### src/rtl/add_arb_pkg.sv
// rtl/add_arb_pkg.sv - shared widths and stage payload types for the add-slot arbiter
package add_arb_pkg;

    localparam int ADD_WIDTH  = 64;
    localparam int ADD_DEST_W = 5;
    localparam int ADD_SLOT_W = 3;

    typedef struct packed {
        logic [ADD_WIDTH-1:0]  a;
        logic [ADD_WIDTH-1:0]  b;
        logic                  sub;
        logic [ADD_DEST_W-1:0] dest;
        logic [ADD_SLOT_W-1:0] slot;
    } add_req_t;

    typedef struct packed {
        logic [ADD_WIDTH-1:0]  sum;
        logic                  cout;
        logic                  ovf;
        logic [ADD_DEST_W-1:0] dest;
        logic [ADD_SLOT_W-1:0] slot;
    } add_res_t;

endpackage

### src/rtl/prefix_adder64.sv
// rtl/prefix_adder64.sv - 64-bit Kogge-Stone parallel-prefix adder with carry-in
module prefix_adder64 (
    input  logic [63:0] a_i,
    input  logic [63:0] b_i,
    input  logic        cin_i,
    output logic [63:0] sum_o,
    output logic        cout_o
);

    logic [6:0][63:0] g_lvl;
    logic [6:0][63:0] p_lvl;
    logic [64:0]      carry;

    always_comb begin
        g_lvl    = '0;
        p_lvl    = '0;
        g_lvl[0] = a_i & b_i;
        p_lvl[0] = a_i ^ b_i;
        for (int l = 0; l < 6; l++) begin
            for (int i = 0; i < 64; i++) begin
                if (i >= (1 << l)) begin
                    g_lvl[l+1][i] = g_lvl[l][i] | (p_lvl[l][i] & g_lvl[l][i-(1<<l)]);
                    p_lvl[l+1][i] = p_lvl[l][i] & p_lvl[l][i-(1<<l)];
                end else begin
                    g_lvl[l+1][i] = g_lvl[l][i];
                    p_lvl[l+1][i] = p_lvl[l][i];
                end
            end
        end
        // Group terms span [i:0]; carry-in folds in as one extra prefix step.
        carry[0] = cin_i;
        for (int i = 0; i < 64; i++) begin
            carry[i+1] = g_lvl[6][i] | (p_lvl[6][i] & cin_i);
        end
        sum_o  = p_lvl[0] ^ carry[63:0];
        cout_o = carry[64];
    end

endmodule

### src/rtl/rr_arbiter.sv
// rtl/rr_arbiter.sv - round-robin grant search starting at ptr with wrap-around
module rr_arbiter #(
    parameter  int NUM_SLOTS = 4,
    localparam int SLOT_W    = $clog2(NUM_SLOTS)
) (
    input  logic [NUM_SLOTS-1:0] req_i,
    input  logic [SLOT_W-1:0]    ptr_i,
    output logic [NUM_SLOTS-1:0] gnt_o,
    output logic [SLOT_W-1:0]    gnt_idx_o
);

    logic found;

    always_comb begin
        gnt_o     = '0;
        gnt_idx_o = '0;
        found     = 1'b0;
        for (int k = 0; k < NUM_SLOTS; k++) begin
            int j;
            j = int'(ptr_i) + k;
            if (j >= NUM_SLOTS) begin
                j = j - NUM_SLOTS;
            end
            if (!found && req_i[j]) begin
                found     = 1'b1;
                gnt_o[j]  = 1'b1;
                gnt_idx_o = SLOT_W'(j);
            end
        end
    end

endmodule

### src/rtl/add_slot_arbiter.sv
// rtl/add_slot_arbiter.sv - round-robin sharing of one prefix adder across VLIW issue slots
module add_slot_arbiter
    import add_arb_pkg::*;
#(
    parameter  int NUM_SLOTS = 4,
    parameter  int WIDTH     = ADD_WIDTH,
    parameter  int DEST_W    = ADD_DEST_W,
    localparam int SLOT_W    = $clog2(NUM_SLOTS)
) (
    input  logic                        clk,
    input  logic                        rst,
    input  logic [NUM_SLOTS-1:0]        req_valid,
    output logic [NUM_SLOTS-1:0]        req_ready,
    input  logic [NUM_SLOTS*WIDTH-1:0]  req_a,
    input  logic [NUM_SLOTS*WIDTH-1:0]  req_b,
    input  logic [NUM_SLOTS-1:0]        req_sub,
    input  logic [NUM_SLOTS*DEST_W-1:0] req_dest,
    output logic                        res_valid,
    input  logic                        res_ready,
    output logic [SLOT_W-1:0]           res_slot,
    output logic [DEST_W-1:0]           res_dest,
    output logic [WIDTH-1:0]            res_sum,
    output logic                        res_cout,
    output logic                        res_ovf
);

    logic [NUM_SLOTS-1:0] gnt;
    logic [SLOT_W-1:0]    gnt_idx;
    logic [SLOT_W-1:0]    rr_ptr_q, rr_ptr_d;
    logic                 s1_valid_q;
    add_req_t             s1_q, s1_d;
    logic                 res_valid_q;
    add_res_t             res_q, res_d;
    logic                 s2_load, s1_load, xfer;
    logic [WIDTH-1:0]     b_eff, add_sum;
    logic                 add_cout;
    logic                 unused_slot_msbs;

    rr_arbiter #(.NUM_SLOTS(NUM_SLOTS)) u_arb (
        .req_i     (req_valid),
        .ptr_i     (rr_ptr_q),
        .gnt_o     (gnt),
        .gnt_idx_o (gnt_idx)
    );

    assign s2_load = !res_valid_q || res_ready;
    assign s1_load = !s1_valid_q || s2_load;
    // Reset overrides any handshake so a request seen during reset is never consumed.
    assign req_ready = (s1_load && !rst) ? gnt : '0;
    assign xfer      = |req_ready;

    always_comb begin
        rr_ptr_d = rr_ptr_q;
        if (xfer) begin
            rr_ptr_d = (gnt_idx == SLOT_W'(NUM_SLOTS - 1)) ? '0 : gnt_idx + 1'b1;
        end
    end

    always_comb begin
        s1_d = s1_q;
        if (xfer) begin
            s1_d.a    = req_a[gnt_idx*WIDTH +: WIDTH];
            s1_d.b    = req_b[gnt_idx*WIDTH +: WIDTH];
            s1_d.sub  = req_sub[gnt_idx];
            s1_d.dest = req_dest[gnt_idx*DEST_W +: DEST_W];
            s1_d.slot = ADD_SLOT_W'(gnt_idx);
        end
    end

    assign b_eff = s1_q.sub ? ~s1_q.b : s1_q.b;

    prefix_adder64 u_add (
        .a_i    (s1_q.a),
        .b_i    (b_eff),
        .cin_i  (s1_q.sub),
        .sum_o  (add_sum),
        .cout_o (add_cout)
    );

    always_comb begin
        res_d      = res_q;
        res_d.sum  = add_sum;
        res_d.cout = add_cout;
        res_d.ovf  = (s1_q.a[WIDTH-1] == b_eff[WIDTH-1]) && (add_sum[WIDTH-1] != s1_q.a[WIDTH-1]);
        res_d.dest = s1_q.dest;
        res_d.slot = s1_q.slot;
    end

    always_ff @(posedge clk) begin
        if (rst) begin
            rr_ptr_q    <= '0;
            s1_valid_q  <= 1'b0;
            s1_q        <= '0;
            res_valid_q <= 1'b0;
            res_q       <= '0;
        end else begin
            rr_ptr_q <= rr_ptr_d;
            if (s1_load) begin
                s1_valid_q <= xfer;
                s1_q       <= s1_d;
            end
            if (s2_load) begin
                res_valid_q <= s1_valid_q;
                if (s1_valid_q) begin
                    res_q <= res_d;
                end
            end
        end
    end

    assign res_valid        = res_valid_q;
    assign res_slot         = res_q.slot[SLOT_W-1:0];
    assign res_dest         = res_q.dest;
    assign res_sum          = res_q.sum;
    assign res_cout         = res_q.cout;
    assign res_ovf          = res_q.ovf;
    assign unused_slot_msbs = ^res_q.slot;

endmodule

### config.mk
export PLATFORM = ihp-sg13g2
export DESIGN_NAME = add_slot_arbiter
export DESIGN_NICKNAME = d
export VERILOG_FILES = /design/src/rtl/add_arb_pkg.sv /design/src/rtl/prefix_adder64.sv /design/src/rtl/rr_arbiter.sv /design/src/rtl/add_slot_arbiter.sv
export SDC_FILE = /design/constraint.sdc
export NUM_CORES = 1
export LEC_CHECK = 0
export BUFFER_PORTS_ARGS = -buffer_cell sg13g2_buf_4
export CAP_MARGIN = 20
export CORE_MARGIN = 20
export CORE_UTILIZATION = 54
export CTS_BUF_LIST = sg13g2_buf_16
export CTS_CLUSTER_SIZE = 6
export DETAILED_ROUTE_END_ITERATION = 8
export PLACE_DENSITY = 0.83
export SLEW_MARGIN = 15
export SYNTH_ARGS = -nofsm -noshare
export SYNTH_HDL_FRONTEND = slang
export SYNTH_HIERARCHICAL = 1
export SYNTH_SLANG_ARGS = --single-unit
### constraint.sdc
create_clock -name clk -period 3.4 [get_ports clk]
set_input_delay 1.02 -clock clk [delete_from_list [all_inputs] [get_ports clk]]
set_output_delay 1.02 -clock clk [all_outputs]
set_load 0.02 [all_outputs]
# Yosys cells after proc, flatten, opt, wreduce, memory -nomap -nowiden

Index checks and enable logic that the tools add are counted.

Add/sub/neg operators: 8
Multipliers: 1
$lt $le $gt $ge: 13
Equality and inequality tests: 3
Shift-type cells: 3
Mux-type cells: 40
Bitwise gates (word level): 1098
Reductions and logical operators: 20

Operator list:

| cell                                                                                  | number |
|---|---|
| 1-bit AND                                                                             | 706 |
| 256-bit by 9-bit variable part select with 64-bit output                              | 2 |
| 1-bit bitwise OR                                                                      | 385 |
| 32-bit by 1-bit greater-or-equal comparator with 1-bit output (second input constant) | 4 |
| 32-bit by 4-bit < comparator with 1-bit output (second input constant)                | 4 |
| 32-bit two-way mux                                                                    | 4 |
| 64-bit XOR                                                                            | 2 |
| 32-bit by 4-bit greater-or-equal comparator with 1-bit output (second input constant) | 3 |
| 32-bit by 4-bit subtractor with 32-bit output (second input constant)                 | 3 |
| 64-bit AND                                                                            | 1 |
| 64-bit two-way mux                                                                    | 1 |
| 64-bit NOT                                                                            | 1 |
| 4-bit two-way mux                                                                     | 5 |
| 20-bit by 6-bit variable part select with 5-bit output                                | 1 |
| 1-bit two-way mux                                                                     | 16 |
| 4-bit bitwise OR                                                                      | 3 |
| 1-bit binary-select mux with 2-bit select                                             | 5 |
| 2-bit two-way mux                                                                     | 5 |
| 1-bit logical AND                                                                     | 9 |
| 1-bit demux with 2-bit select                                                         | 4 |
| 2-bit by 2-bit adder with 3-bit output (second input constant)                        | 2 |
| 1-bit zero test                                                                       | 6 |
| 2-bit by 3-bit multiplier with 5-bit output (second input constant)                   | 1 |
| 2-bit AND reduction                                                                   | 2 |
| 10 further kinds                                                                      | 11 |

Register bits after elaboration: 213
Input bits: 543
Output and inout bits: 78
Logic and storage cells: 1199

# Depth between registers and ports, before layout

Gate-level depths: netlist of run 1.

Depth in word-level cells: 18
Gate-level depth with buffers: 25
Depth with buffers taken out: 21

# Hierarchy

Netlist of run 1, hierarchy kept.

Modules (own cells, without submodules):

| module           | instances | cells each | area an instance (um^2) | seq. area each (um^2) |
|---|---|---|---|---|
| add_slot_arbiter | 1         | 1175       | 24590.6                 | 10434.6 |
| prefix_adder64   | 1         | 715        | 7405.7                  | 0.0 |
| rr_arbiter       | 1         | 34         | 308.4                   | 0.0 |

# Worst setup path after synthesis of run 1

No wires, ideal clock.

Path type: register -> register
Start: register s1_q[8] (netlist bit)
End: register res_q (netlist bit res_ovf)
Library setup time: 0.123 ns
Arrival time: 2.881 ns
Required time: 3.277 ns
Slack: 0.396 ns
Stages on the path, launching flop included: 25
Buffers on the path: 3
Period minus slack after synthesis: 3.004 ns
Cells stage by stage: dfrbpq_1 buf_1 buf_2 xor2_1 xor2_1 nand2_1 nor2_1 a221oi_1 buf_4 a221oi_1 o21ai_1 a21o_1 a22oi_1 o21ai_1 a22oi_1 nor3_1 a221oi_1 nor2_1 a221oi_1 nor3_1 xnor2_1 inv_1 nor3_1 a21oi_1 a21oi_1

Longest elaborated chain between the ends: 17
Elaborated cells between the ends (all ways): 195
Classes of those cells: eq/ne (2); mux (1); bitwise (191); reduce/logical (1)

Ends and longest elaborated chain:

| what                    | RTL line                | RTL |
|---|---|---|
| from (decl)             | add_slot_arbiter.sv:31  | `add_req_t s1_q, s1_d;` |
| from (signal assigned)  | add_slot_arbiter.sv:93  | `s1_q <= '0;` |
| from (signal assigned)  | add_slot_arbiter.sv:100 | `s1_q <= s1_d;` |
| 64-bit two-way mux *    | add_slot_arbiter.sv:70  | `assign b_eff = s1_q.sub ? ~s1_q.b : s1_q.b;` |
| named net b_eff[7]      | add_slot_arbiter.sv:35  | `logic [WIDTH-1:0] b_eff, add_sum;` |
| 64-bit AND              | prefix_adder64.sv:17    | `g_lvl[0] = a_i & b_i;` |
| 1-bit AND               | prefix_adder64.sv:22    | `g_lvl[l+1][i] = g_lvl[l][i] \| (p_lvl[l][i] & g_lvl[l][i-(1<<l)]);` |
| 1-bit bitwise OR        | prefix_adder64.sv:22    |  |
| 1-bit AND               | prefix_adder64.sv:22    |  |
| 1-bit bitwise OR        | prefix_adder64.sv:22    |  |
| 1-bit AND               | prefix_adder64.sv:22    |  |
| (+3 left out)           | --                      |  |
| 1-bit bitwise OR        | prefix_adder64.sv:22    |  |
| 1-bit AND               | prefix_adder64.sv:22    |  |
| 1-bit bitwise OR        | prefix_adder64.sv:22    |  |
| 1-bit bitwise OR *      | prefix_adder64.sv:33    | `carry[i+1] = g_lvl[6][i] \| (p_lvl[6][i] & cin_i);` |
| 64-bit XOR *            | prefix_adder64.sv:35    | `sum_o = p_lvl[0] ^ carry[63:0];` |
| named net add_sum[63]   | add_slot_arbiter.sv:35  |  |
| 1-bit inequality test * | add_slot_arbiter.sv:84  | `res_d.ovf = (s1_q.a[WIDTH-1] == b_eff[WIDTH-1]) && (add_sum[WIDTH-1] != s1_q.a[WIDTH-1]);` |
| 1-bit logical AND *     | add_slot_arbiter.sv:84  |  |
| to (signal assigned)    | add_slot_arbiter.sv:105 | `res_q <= res_d;` |
| to (decl)               | add_slot_arbiter.sv:33  | `add_res_t res_q, res_d;` |

Mark *: on every way through the listed nets, which the timed path passes. The rest lies on a longest branch.
A chain may end at the register's enable or synchronous reset.

# Worst setup path after layout of run 1

Start: register s1_q[8] (netlist bit)
End: register res_q (netlist bit res_sum[31])

Elaborated cells between the ends (all ways): 96
Classes of those cells: mux (1); bitwise (95)

RTL lines:

| what                  | RTL line               | RTL |
|---|---|---|
| 64-bit two-way mux    | add_slot_arbiter.sv:70 |  |
| named net b_eff[31]   | add_slot_arbiter.sv:35 |  |
| 64-bit XOR            | prefix_adder64.sv:18   | `p_lvl[0] = a_i ^ b_i;` |
| 64-bit XOR            | prefix_adder64.sv:35   |  |
| named net add_sum[31] | add_slot_arbiter.sv:35 |  |

The timed path passes the listed nets, and every way through them passes these cells.

==> results.tsv, run 1 <==
stage	metric	value	unit
logic_synthesis	synth_largest_area_cell	dfrbpq_1	
placed_design	gp_congestion	0.642	
cts	clock-sinks	213	
timing	finClkSkew	0.00708	ns
drt	wirelength	90500	um
drt	viasPerCell	5.90	
critical_path	cp_top_family	buffers and inverters	
logic_synthesis	synthFlopType	dfrbpq_1	
run_status	violations	negative setup slack	
power	leakagePower	1.25	uW
placed_design	dpl.hpwl	75500	um
cts	cts_buffer_depth	3	
placed_design	dpl_cell_area	0.0416	mm^2
logic_synthesis	syn_inst	1924	
global_routing	globalRouteTotalUtil	13.9	%
placed_design	dpl_worst_slack	-0.246	ns
logic_synthesis	ys_warn_count	5	
finish	area_growth	38.5	%
timing	rsz0062_at_grt	true	
drt	vias	17200	
logic_synthesis	synth_seq_cells	213	
critical_path	crit_path_end_kind	register	
floorplan	initial_utilization	55.5	%
cts	clkTransAtPathRegs	0.02	ns
finish	fin_util	76.9	%
floorplan	die_x	285	um
critical_path	crit_buf_inv	32	
drt	route.detailed.drc	0	
finish	diodes	0	
cts	cts_max_level	3	
global_routing	grt_pass1_vias	17300	
global_routing	grt_start_max_net_pins	9	
timing	fin_ws	-0.0236	ns
cts	clockRootBuffer	buf_16	
finish	drive_gt1_share	32.9	%
drt	ant_nets	0	
finish	final_nets	3458	
timing	fmax	292	MHz
drt	metal4WireLength	4060	um
timing	slew_headroom	72.7	%
critical_path	crit_slowest_cell	xor2_1	
floorplan	n_tap_cell	0	
logic_synthesis	synthTopCellsByArea	dfrbpq_1 (32%), mux4_1 (16%), nand2_1 (8.0%)	
cts	cts_buffers	45	
finish	final_area	0.0447	mm^2
floorplan	die-area	0.0810	mm^2
floorplan	rows	63	
timing	tightest_slew	0.685	ns
drt	drtIter0Drc	1131	
critical_path	critical_path.max_stage_delay	0.20	ns
timing	fin_setup_tns	-0.0236	ns
critical_path	path_max_fanout	7	
critical_path	worstPathRequired	3.53	ns
drt	wl_metal2	49300	um
timing	finalCritPeriodShare	101	%
drt	wl_per_cell	31.0	um
logic_synthesis	synth.distinct_cells	40	
critical_path	arrival	3.55	ns
timing	setup-violations-final	1	
job	cap_violations	0	
logic_synthesis	synth_area_per_cell	16.8	um^2
logic_synthesis	yosysTopAreaCellShare	32.3	%
logic_synthesis	ys_seq_area_share	32.3	%
floorplan	core	0.0582	mm^2
floorplan	dieHeight	285	um
drt	wl_metal3	37200	um
power	ir_worst_vdd	0.00847	V
global_routing	grt_overflow	0	
min_path	hold_class	register to register	
drt	dr.pass1.iters	8	
timing	fin_crit	3.42	ns
timing	maxSlewViolCount	0	
finish	fill_cells	2342	
power	power_density	297	mW/mm^2
logic_synthesis	syn_area	0.0323	mm^2
floorplan	io_pins	621	
critical_path	start_kind	register	
cts	cts_tree	built	
placed_design	numPortBuffers	620	
global_routing	grt_pass1_wl	130000	um
critical_path	crit_top_cell	buf_1	
timing	drv_fanout	0	
cts	clock_latency	0.26	ns
timing	hold_violations	0	
run_status	outcome	finished with violations	
critical_path	crit_type	register to register	
cts	ctsHoldBuffers	0	
global_routing	grt_antenna_before_repair	0	
timing	whs	0.293	ns
[power by group]
part / internal, uW / total [uW] / switching (uW)
clock: 2090 / 2980 / 887
combinational: 2880 / 5730 / 2850
sequential: 4190 / 4580 / 396
total: 9150 / 13300 / 4130
[per-layer routing]
metal   share of wire, %  global-route usage, %  up-vias
Metal5                 0                      0        -
Metal4               4.5                  0.219        2
Metal3                41                   20.8      613
Metal2                54                   36.1     7882
Metal1                 -                      -     8724
[registers in the layout, indices dropped and copies added, names as in the netlist]
signal / cells
res_cout: 1
res_sum: 64
s1_q: 129
s1_valid_q: 1
res_valid: 1
res_d: 7
res_dest: 5
res_ovf: 1
res_slot: 2
rr_ptr_q: 2
[cell usage after synthesis, types with 7 or more instances]
cell type and n:
buf_8 47, buf_2 44, nand2_1 355, dfrbpq_1 213
buf_1 59, nand3_1 26, nand2_2 113, nor2_1 68
and2_1 34, nand2b_1 18, xor2_1 115, inv_1 60
a21oi_2 101, or2_1 20, a22oi_1 20, buf_4 11
and3_1 13, nor4_1 7, a21o_1 31, xnor2_1 80
nand4_1 7, o21ai_1 79, a21oi_1 170, buf_16 15
mux4_1 134, a221oi_1 28, nor2b_1 11, nor3_1 24
[cells in the final DEF (no fill, tap or decap), drive strengths merged]
| cell | n |
|---|---|
| nor2b | 11 |
| nand2b | 19 |
| or3 | 5 |
| dfrbpq | 213 |
| or2 | 22 |
| or4 | 1 |
| nand3 | 26 |
| nor2 | 69 |
| mux4 | 134 |
| a221oi | 28 |
| nor4 | 7 |
| inv | 63 |
| nand3b | 2 |
| a22oi | 20 |
| a21o | 32 |
| and3 | 13 |
| xnor2 | 80 |
| nand4 | 7 |
| o21ai | 79 |
| tiehi | 213 |
| nor3 | 26 |
| and4 | 3 |
| xor2 | 115 |
| buf | 957 |
| nand2 | 468 |
| and2 | 34 |
| a21oi | 271 |
[cells by family after synthesis]
family	share of synthesized area, %
AOI/OAI and AO/OA	14.7
xor gates and xnor gates	8.76
buffers and inverters	9.65
DFF	32.3
muxes	15.8
other	0.0225
and+or+nand+nor	18.7
[worst register-to-register path, delay by kind of cell, from the launching register on]
| kind | cells | stage delay (ns) |
|---|---|---|
| buf+inv | 32 | 2.49 |
| xor+xnor | 3 | 0.48 |
| flops | 1 | 0.19 |
| simple gates | 1 | 0.07 |
| compound gates | 1 | 0.07 |
[layout make-up]
type | count | area (um^2) | share of cell area (%)
Timing Repair Buffer | 908 | 11300 | 25.3
Clock inverter | 1 | 10.9 | 0.0243
Clock buffer | 49 | 2220 | 4.97
Tie cell | 213 | 1550 | 3.45
Multi-Input combinational cell | 1472 | 18900 | 42.1
Inverter | 62 | 341 | 0.762
Sequential cell | 213 | 10400 | 23.3
[repair_timing]
| action | CTS | global route |
|---|---|---|
| resized for setup | 6 | 28 |
| pin swaps | 14 | 45 |
| setup endpoints to repair | 7 | 15 |
| setup buffers | 15 | 84 |
[path summary, 6_finish.rpt]
check                        start                       end  slack, ns  cells past startpoint
min          res_d[1]$_SDFFE_PP0P_  res_slot[1]$_SDFFE_PP0P_       0.29                      2
max reg2reg   s1_q[8]$_SDFFE_PP0P_  res_sum[31]$_SDFFE_PP0P_      -0.02                     37
min reg2reg  res_d[1]$_SDFFE_PP0P_  res_slot[1]$_SDFFE_PP0P_       0.29                      2
max           s1_q[8]$_SDFFE_PP0P_  res_sum[31]$_SDFFE_PP0P_      -0.02                     37
[per-stage QoR]
stage / std cells / power (uW)
after detailed placement: 2769 / 9900
final: 2918 / 13300
after global routing: 2918 / 13800
after CTS: 2834 / 12900
after global placement: 2769 / 9740
after floorplan: 2136 / 8860
(Power assumes the default switching activity.)
==> inputs of run 2 (changes only) <==
--- a/config.mk
+++ b/config.mk
@@ -13,6 +13,7 @@
 export CTS_CLUSTER_SIZE = 6
 export DETAILED_ROUTE_END_ITERATION = 8
 export PLACE_DENSITY = 0.83
+export SETUP_SLACK_MARGIN = 0.1
 export SLEW_MARGIN = 15
 export SYNTH_ARGS = -nofsm -noshare
 export SYNTH_HDL_FRONTEND = slang
==> results.tsv, run 2 (synthesis gave the netlist of run 1 again) <==
stage	metric	value	unit	change
finish	final_common_cell	buf_4		
cts	cts_buffers	45		unchanged
power	p_sw_share	31.2	%	+0.081 points
drt	viasPerCell	5.95		+0.81%
cts	clkTransAtPathRegs	0.02	ns	about the same
drt	wl_per_cell	31.0	um	about the same
timing	maxSlewViolCount	0		unchanged
drt	route.detailed.drc	0		unchanged
min_path	hold_class	register to register		
timing	fin_crit	3.31	ns	-0.118 ns
floorplan	dieHeight	285	um	unchanged
timing	finalCritPeriodShare	97.2	%	-3.5 points
min_path	min_to	res_slot[1]$_SDFFE_PP0P_		
power	switching_power	4160	uW	+0.67%
job	cap_violations	0		unchanged
cts	cts_buffer_depth	3		unchanged
drt	wirelength	91300	um	+0.80%
timing	drv_fanout	0		unchanged
finish	diodes	0		unchanged
floorplan	n_tap_cell	0		unchanged
critical_path	start_kind	register		
finish	final_area	0.0450	mm^2	+0.50%
finish	final_nets	3480		+0.64%
placed_design	dpl_cell_area	0.0416	mm^2	unchanged
timing	rsz0062_at_grt	true		
timing	fin_ws	0.0945	ns	+0.118 ns
drt	drtIter0Drc	1105		-2.3%
critical_path	crit_top_cell	o21ai_1		
timing	fmax	303	MHz	+3.6%
timing	tightest_slew	0.674	ns	-0.0115 ns
run_status	outcome	completed		
floorplan	io_pins	621		unchanged
cts	ctsHoldBuffers	0		unchanged
global_routing	globalRouteTotalUtil	13.9	%	+0.058 points
global_routing	grt_antenna_before_repair	0		unchanged
floorplan	rows	63		unchanged
finish	largest_reg_flops	129		unchanged
critical_path	worstPathRequired	3.53	ns	about the same
critical_path	r2r-start	s1_q[8]$_SDFFE_PP0P_		
drt	ant_nets	0		unchanged
timing	finClkSkew	0.00771	ns	+0.000637 ns
floorplan	initial_utilization	55.5	%	unchanged
min_path	min_from	res_d[1]$_SDFFE_PP0P_		
finish	drive_gt1_share	33.0	%	+0.13 points
cts	clock-sinks	213		unchanged
cts	cts_max_level	3		unchanged
global_routing	grt_start_max_net_pins	9		unchanged
placed_design	dpl.hpwl	75500	um	unchanged
timing	setup-violations-final	0		-1
critical_path	worstReg2RegEnd	res_sum[33]$_SDFFE_PP0P_		
critical_path	rr_worst_depth	26		-30%
finish	most-common-layout-cells	buf_4 (629), nand2_1 (352), buf_1 (259), tiehi (213), dfrbpq_1 (212)		
cts	clockRootBuffer	buf_16		
critical_path	arrival	3.44	ns	-0.11 ns
floorplan	die_x	285	um	unchanged
finish	max_flop_register	s1_q		
drt	dr.pass1.iters	8		unchanged
floorplan	core	0.0582	mm^2	unchanged
placed_design	gp_congestion	0.642		unchanged
critical_path	crit_slowest_cell	dfrbpq_2		
timing	fin_setup_tns	0	ns	+0.0236 ns
power	power_density	297	mW/mm^2	about the same
placed_design	dpl_worst_slack	-0.246	ns	unchanged
power	ir_worst_vdd	0.0112	V	+32%
global_routing	grt_pass1_vias	17400		+0.40%
cts	clock_latency	0.26	ns	about the same
critical_path	crit_path_end_kind	register		
power	p_int	9180	uW	+0.29%
timing	whs	0.293	ns	-0.000200 ns
power	leakagePower	1.24	uW	-0.91%
finish	area_growth	39.2	%	
power	power_frac_comb	43.3	%	+0.2 points
global_routing	grt_pass1_wl	130000	um	+0.42%
timing	hold_violations	0		unchanged
power	p_seq_share	34.4	%	about the same
placed_design	numPortBuffers	620		unchanged
min_path	whs_path_depth	2		unchanged
floorplan	die-area	0.0810	mm^2	unchanged
critical_path	path_max_fanout	7		unchanged
power	clock_power_share	22.4	%	about the same
cts	cts_tree	built		
timing	slew_headroom	73.1	%	+0.46 points
drt	vias	17500		+1.6%
finish	fin_util	77.3	%	+0.39 points
critical_path	critical_path.max_stage_delay	0.20	ns	about the same
critical_path	crit_type	register to register		
finish	fill_cells	2328		-0.60%
global_routing	grt_overflow	0		unchanged
critical_path	reg2reg_slack	0.09	ns	+0.12 ns
[run 2: cell types whose count changed in the layout (fill, tap and decap cells not counted), moves of 2 or more]
cell,change
buf_1,+19
a21oi_1,-5
a21oi_2,+5
buf_2,+2
buf_4,+2
buf_8,-2
[run 2: worst max path at each step]
stage / startpoint / to / slack (ns) / cells after the start
2_1_floorplan: s1_q[8]$_SDFFE_PP0P_ / res_ovf$_SDFFE_PP0P_ / 0.40 / 24
3_3_place_gp: s1_q[8]$_SDFFE_PP0P_ / res_ovf$_SDFFE_PP0P_ / -0.02 / 23
3_5_place_dp: s1_q[8]$_SDFFE_PP0P_ / res_ovf$_SDFFE_PP0P_ / -0.25 / 23
4_1_cts: s1_q[8]$_SDFFE_PP0P_ / res_ovf$_SDFFE_PP0P_ / 0.10 / 25
5_1_grt: s1_q[8]$_SDFFE_PP0P_ / res_sum[33]$_SDFFE_PP0P_ / -0.16 / 26
6_report: s1_q[8]$_SDFFE_PP0P_ / res_sum[33]$_SDFFE_PP0P_ / 0.09 / 26
[run 2: cell type report]
type | count | area [um^2] | area share (%)
clock buffers | 49 | 2220 | 4.94
clock inverters | 1 | 10.9 | 0.0242
inverters | 62 | 341 | 0.758
multi-input cells | 1472 | 18900 | 42.0
flip-flops and latches | 213 | 10400 | 23.2
tie cells | 213 | 1550 | 3.44
repair buffers | 930 | 11500 | 25.6
[run 2: power by group through the flow]
| stage | registers, uW | logic, uW | clock network, uW |
|---|---|---|---|
| CTS | 4580 | 5410 | 2990 |
| finish | 4580 | 5770 | 2980 |
| floorplan | 4540 | 4330 | 0 |
| global route | 4630 | 6170 | 3090 |
| detailed placement | 4600 | 5300 | 0 |
| global placement | 4570 | 5170 | 0 |
[run 2: critical path: cells and delay by family, from the launching register on]
kind / cells / cell delay (ns)
DFF: 1 / 0.20
xor gates and xnor gates: 2 / 0.35
AOI/OAI and AO/OA: 12 / 1.40
and+or+nand+nor: 5 / 0.58
buffers and inverters: 7 / 0.66
[run 2: repair_timing]
action / in CTS / in global routing
endpoints found under the setup margin: 11 / 19
pin swaps: 22 / 64
hold endpoints to repair: 0 / 0
setup buffers: 34 / 87
resized for setup: 12 / 37
[run 2: stage by stage]
step	cells	total power, uW
floorplan	2136	8860
global placement	2769	9740
detailed placement	2769	9900
CTS	2853	13000
global route	2940	13900
finish	2940	13300
[run 2: routing by layer]
metal	track usage, %	up-vias	wire length (um)
Metal2	36.3	8023	49400
Metal5	0	-	24
Metal1	-	8765	-
Metal3	20.8	697	37600
Metal4	0.219	7	4260
==> inputs of run 3 (changes only) <==
--- a/config.mk
+++ b/config.mk
@@ -12,6 +12,7 @@
 export CTS_BUF_LIST = sg13g2_buf_16
 export CTS_CLUSTER_SIZE = 6
 export DETAILED_ROUTE_END_ITERATION = 8
+export HOLD_SLACK_MARGIN = 0.02
 export PLACE_DENSITY = 0.83
 export SETUP_SLACK_MARGIN = 0.1
 export SLEW_MARGIN = 15
==> constraint.sdc (replaced) <==
create_clock -name clk -period 3.3 [get_ports clk]
set_input_delay 0.99 -clock clk [delete_from_list [all_inputs] [get_ports clk]]
set_output_delay 0.99 -clock clk [all_outputs]
set_load 0.02 [all_outputs]
==> results.tsv, run 3 (synthesis gave the netlist of run 1 again) <==
stage	metric	value	unit	change
power	clock_power_share	22.2	%	-0.2 points
critical_path	crit_path_end_kind	register		
critical_path	reg2reg_slack	-0.27	ns	-0.37 ns
power	p_sw_share	31.3	%	+0.15 points
placed_design	gp_congestion	0.650		+1.2%
finish	final_common_cell	buf_4		
cts	clock-sinks	213		unchanged
drt	wirelength	93400	um	+2.3%
drt	drtIter0Drc	1202		+8.8%
placed_design	numPortBuffers	620		unchanged
critical_path	crit_top_cell	buf_1		
cts	clock_latency	0.26	ns	about the same
critical_path	start_kind	register		
timing	slew_headroom	78.3	%	+5.2 points
critical_path	path_max_fanout	4		-3
job	cap_violations	0		unchanged
critical_path	crit_slowest_cell	dfrbpq_2		
timing	fin_crit	3.57	ns	+0.267 ns
floorplan	initial_utilization	55.5	%	unchanged
global_routing	globalRouteTotalUtil	14.1	%	+0.19 points
timing	fin_setup_tns	-0.604	ns	-0.604 ns
timing	fmax	280	MHz	-7.5%
critical_path	worstPathRequired	3.43	ns	-0.10 ns
floorplan	dieHeight	285	um	unchanged
floorplan	rows	63		unchanged
power	leakagePower	1.24	uW	about the same
cts	cts_buffer_depth	3		unchanged
timing	whs	0.297	ns	+0.00429 ns
run_status	violations	negative setup slack		
timing	finClkSkew	0.00763	ns	-0.0000848 ns
critical_path	crit_type	register to register		
critical_path	critical_path.max_stage_delay	0.19	ns	about the same
timing	setup-violations-final	4		+4
power	power_density	307	mW/mm^2	+3.3%
floorplan	die-area	0.0810	mm^2	unchanged
run_status	outcome	finished with violations		
power	p_seq_share	34.0	%	-0.4 points
placed_design	dpl.hpwl	75100	um	-0.47%
drt	route.detailed.drc	0		unchanged
cts	clockRootBuffer	buf_16		
finish	final_nets	3515		+1.0%
cts	cts_tree	built		
finish	diodes	0		unchanged
timing	rsz0062_at_grt	true		
floorplan	core	0.0582	mm^2	unchanged
power	ir_worst_vdd	0.00956	V	-15%
cts	cts_buffers	45		unchanged
timing	drv_fanout	0		unchanged
timing	hold_violations	0		unchanged
drt	vias	17900		+2.2%
global_routing	grt_pass1_vias	17500		+0.55%
drt	wl_per_cell	31.4	um	+1.1%
global_routing	grt_overflow	0		unchanged
critical_path	arrival	3.71	ns	+0.27 ns
finish	largest_reg_flops	129		unchanged
finish	drive_gt1_share	33.6	%	+0.55 points
floorplan	die_x	285	um	unchanged
timing	tightest_slew	0.544	ns	-0.130 ns
power	p_int	9550	uW	+4.0%
finish	fin_util	78.0	%	+0.70 points
cts	cts_max_level	3		unchanged
power	power_frac_comb	43.9	%	+0.6 points
drt	dr.pass1.iters	5		-3
cts	ctsHoldBuffers	0		unchanged
global_routing	grt_pass1_wl	132000	um	+1.1%
cts	clkTransAtPathRegs	0.02	ns	about the same
timing	finalCritPeriodShare	108	%	+11 points
global_routing	grt_start_max_net_pins	9		unchanged
drt	ant_nets	0		unchanged
floorplan	n_tap_cell	0		unchanged
finish	max_flop_register	s1_q		
finish	most-common-layout-cells	buf_4 (623), nand2_1 (350), buf_1 (270), tiehi (213), dfrbpq_1 (212)		
power	switching_power	4360	uW	+4.8%
drt	viasPerCell	6.01		+1.0%
finish	area_growth	40.5	%	
floorplan	io_pins	621		unchanged
timing	maxSlewViolCount	0		unchanged
min_path	hold_class	register to register		
timing	fin_ws	-0.272	ns	-0.367 ns
global_routing	grt_antenna_before_repair	0		unchanged
-- run 3: cell types whose count changed in the layout (fill, tap and decap cells not counted), moves of 4 or more --
cell / delta
buf_4: -6
a21oi_2: +4
buf_2: +20
buf_8: +10
a21oi_1: -4
buf_1: +11
-- run 3: layout make-up --
| class | count | area [um^2] |
|---|---|---|
| tie cells | 213 | 1550 |
| flip-flops and latches | 213 | 10400 |
| clock inverters | 1 | 10.9 |
| repair buffers | 965 | 11900 |
| inverters | 62 | 341 |
| fillers | 2246 | 12800 |
| clock buffers | 49 | 2220 |
| multi-input cells | 1472 | 18900 |
-- run 3: worst max-delay path: cells and delay by family (launching register included) --
family          cells  cell delay [ns]
compound gates      1             0.09
xor+xnor            3             0.43
buf+inv            38             2.70
flops               1             0.19
simple gates        1             0.08
-- run 3: what timing repair did --
action	in CTS	in global routing
setup endpoints to repair	12	23
setup buffers	67	78
resized for setup	9	52
pin swaps	13	55
-- run 3: final timing paths --
path	start	end	depth (start not counted)
max	s1_q[8]$_SDFFE_PP0P_	res_sum[29]$_SDFFE_PP0P_	43
min reg2reg	res_sum[29]$_SDFFE_PP0P_	res_sum[29]$_SDFFE_PP0P_	2
max reg2reg	s1_q[8]$_SDFFE_PP0P_	res_sum[29]$_SDFFE_PP0P_	43
min	res_sum[29]$_SDFFE_PP0P_	res_sum[29]$_SDFFE_PP0P_	2
-- run 3: per-layer routing --
metal | up-vias | track usage (%) | routed length (um) | share of wire, %
Metal1 | 8842 | - | - | -
Metal5 | - | 0 | 54 | 0.058
Metal2 | 8273 | 37.2 | 50600 | 54
Metal3 | 759 | 20.7 | 37900 | 41
Metal4 | 8 | 0.315 | 4810 | 5.1
-- run 3: stage by stage --
step | total power [uW] | worst slack, ns | cells | cell area [um^2]
detailed placement | 10300 | -0.275 | 2780 | 41800
finish | 13900 | -0.272 | 2975 | 45400
global placement | 10100 | -0.106 | 2780 | 41800
CTS | 13500 | 0.0627 | 2897 | 44600
floorplan | 9130 | 0.296 | 2136 | 33800
global route | 14500 | -0.401 | 2975 | 45400
-- run 3: power by group through the flow --
stage                     combinational (uW)  sequential (uW)  clock (uW)
after global routing                    6510             4770        3180
after detailed placement                5530             4730           0
after global placement                  5400             4710           0
final                                   6110             4720        3080
after CTS                               5740             4710        3080
after floorplan                         4460             4670           0
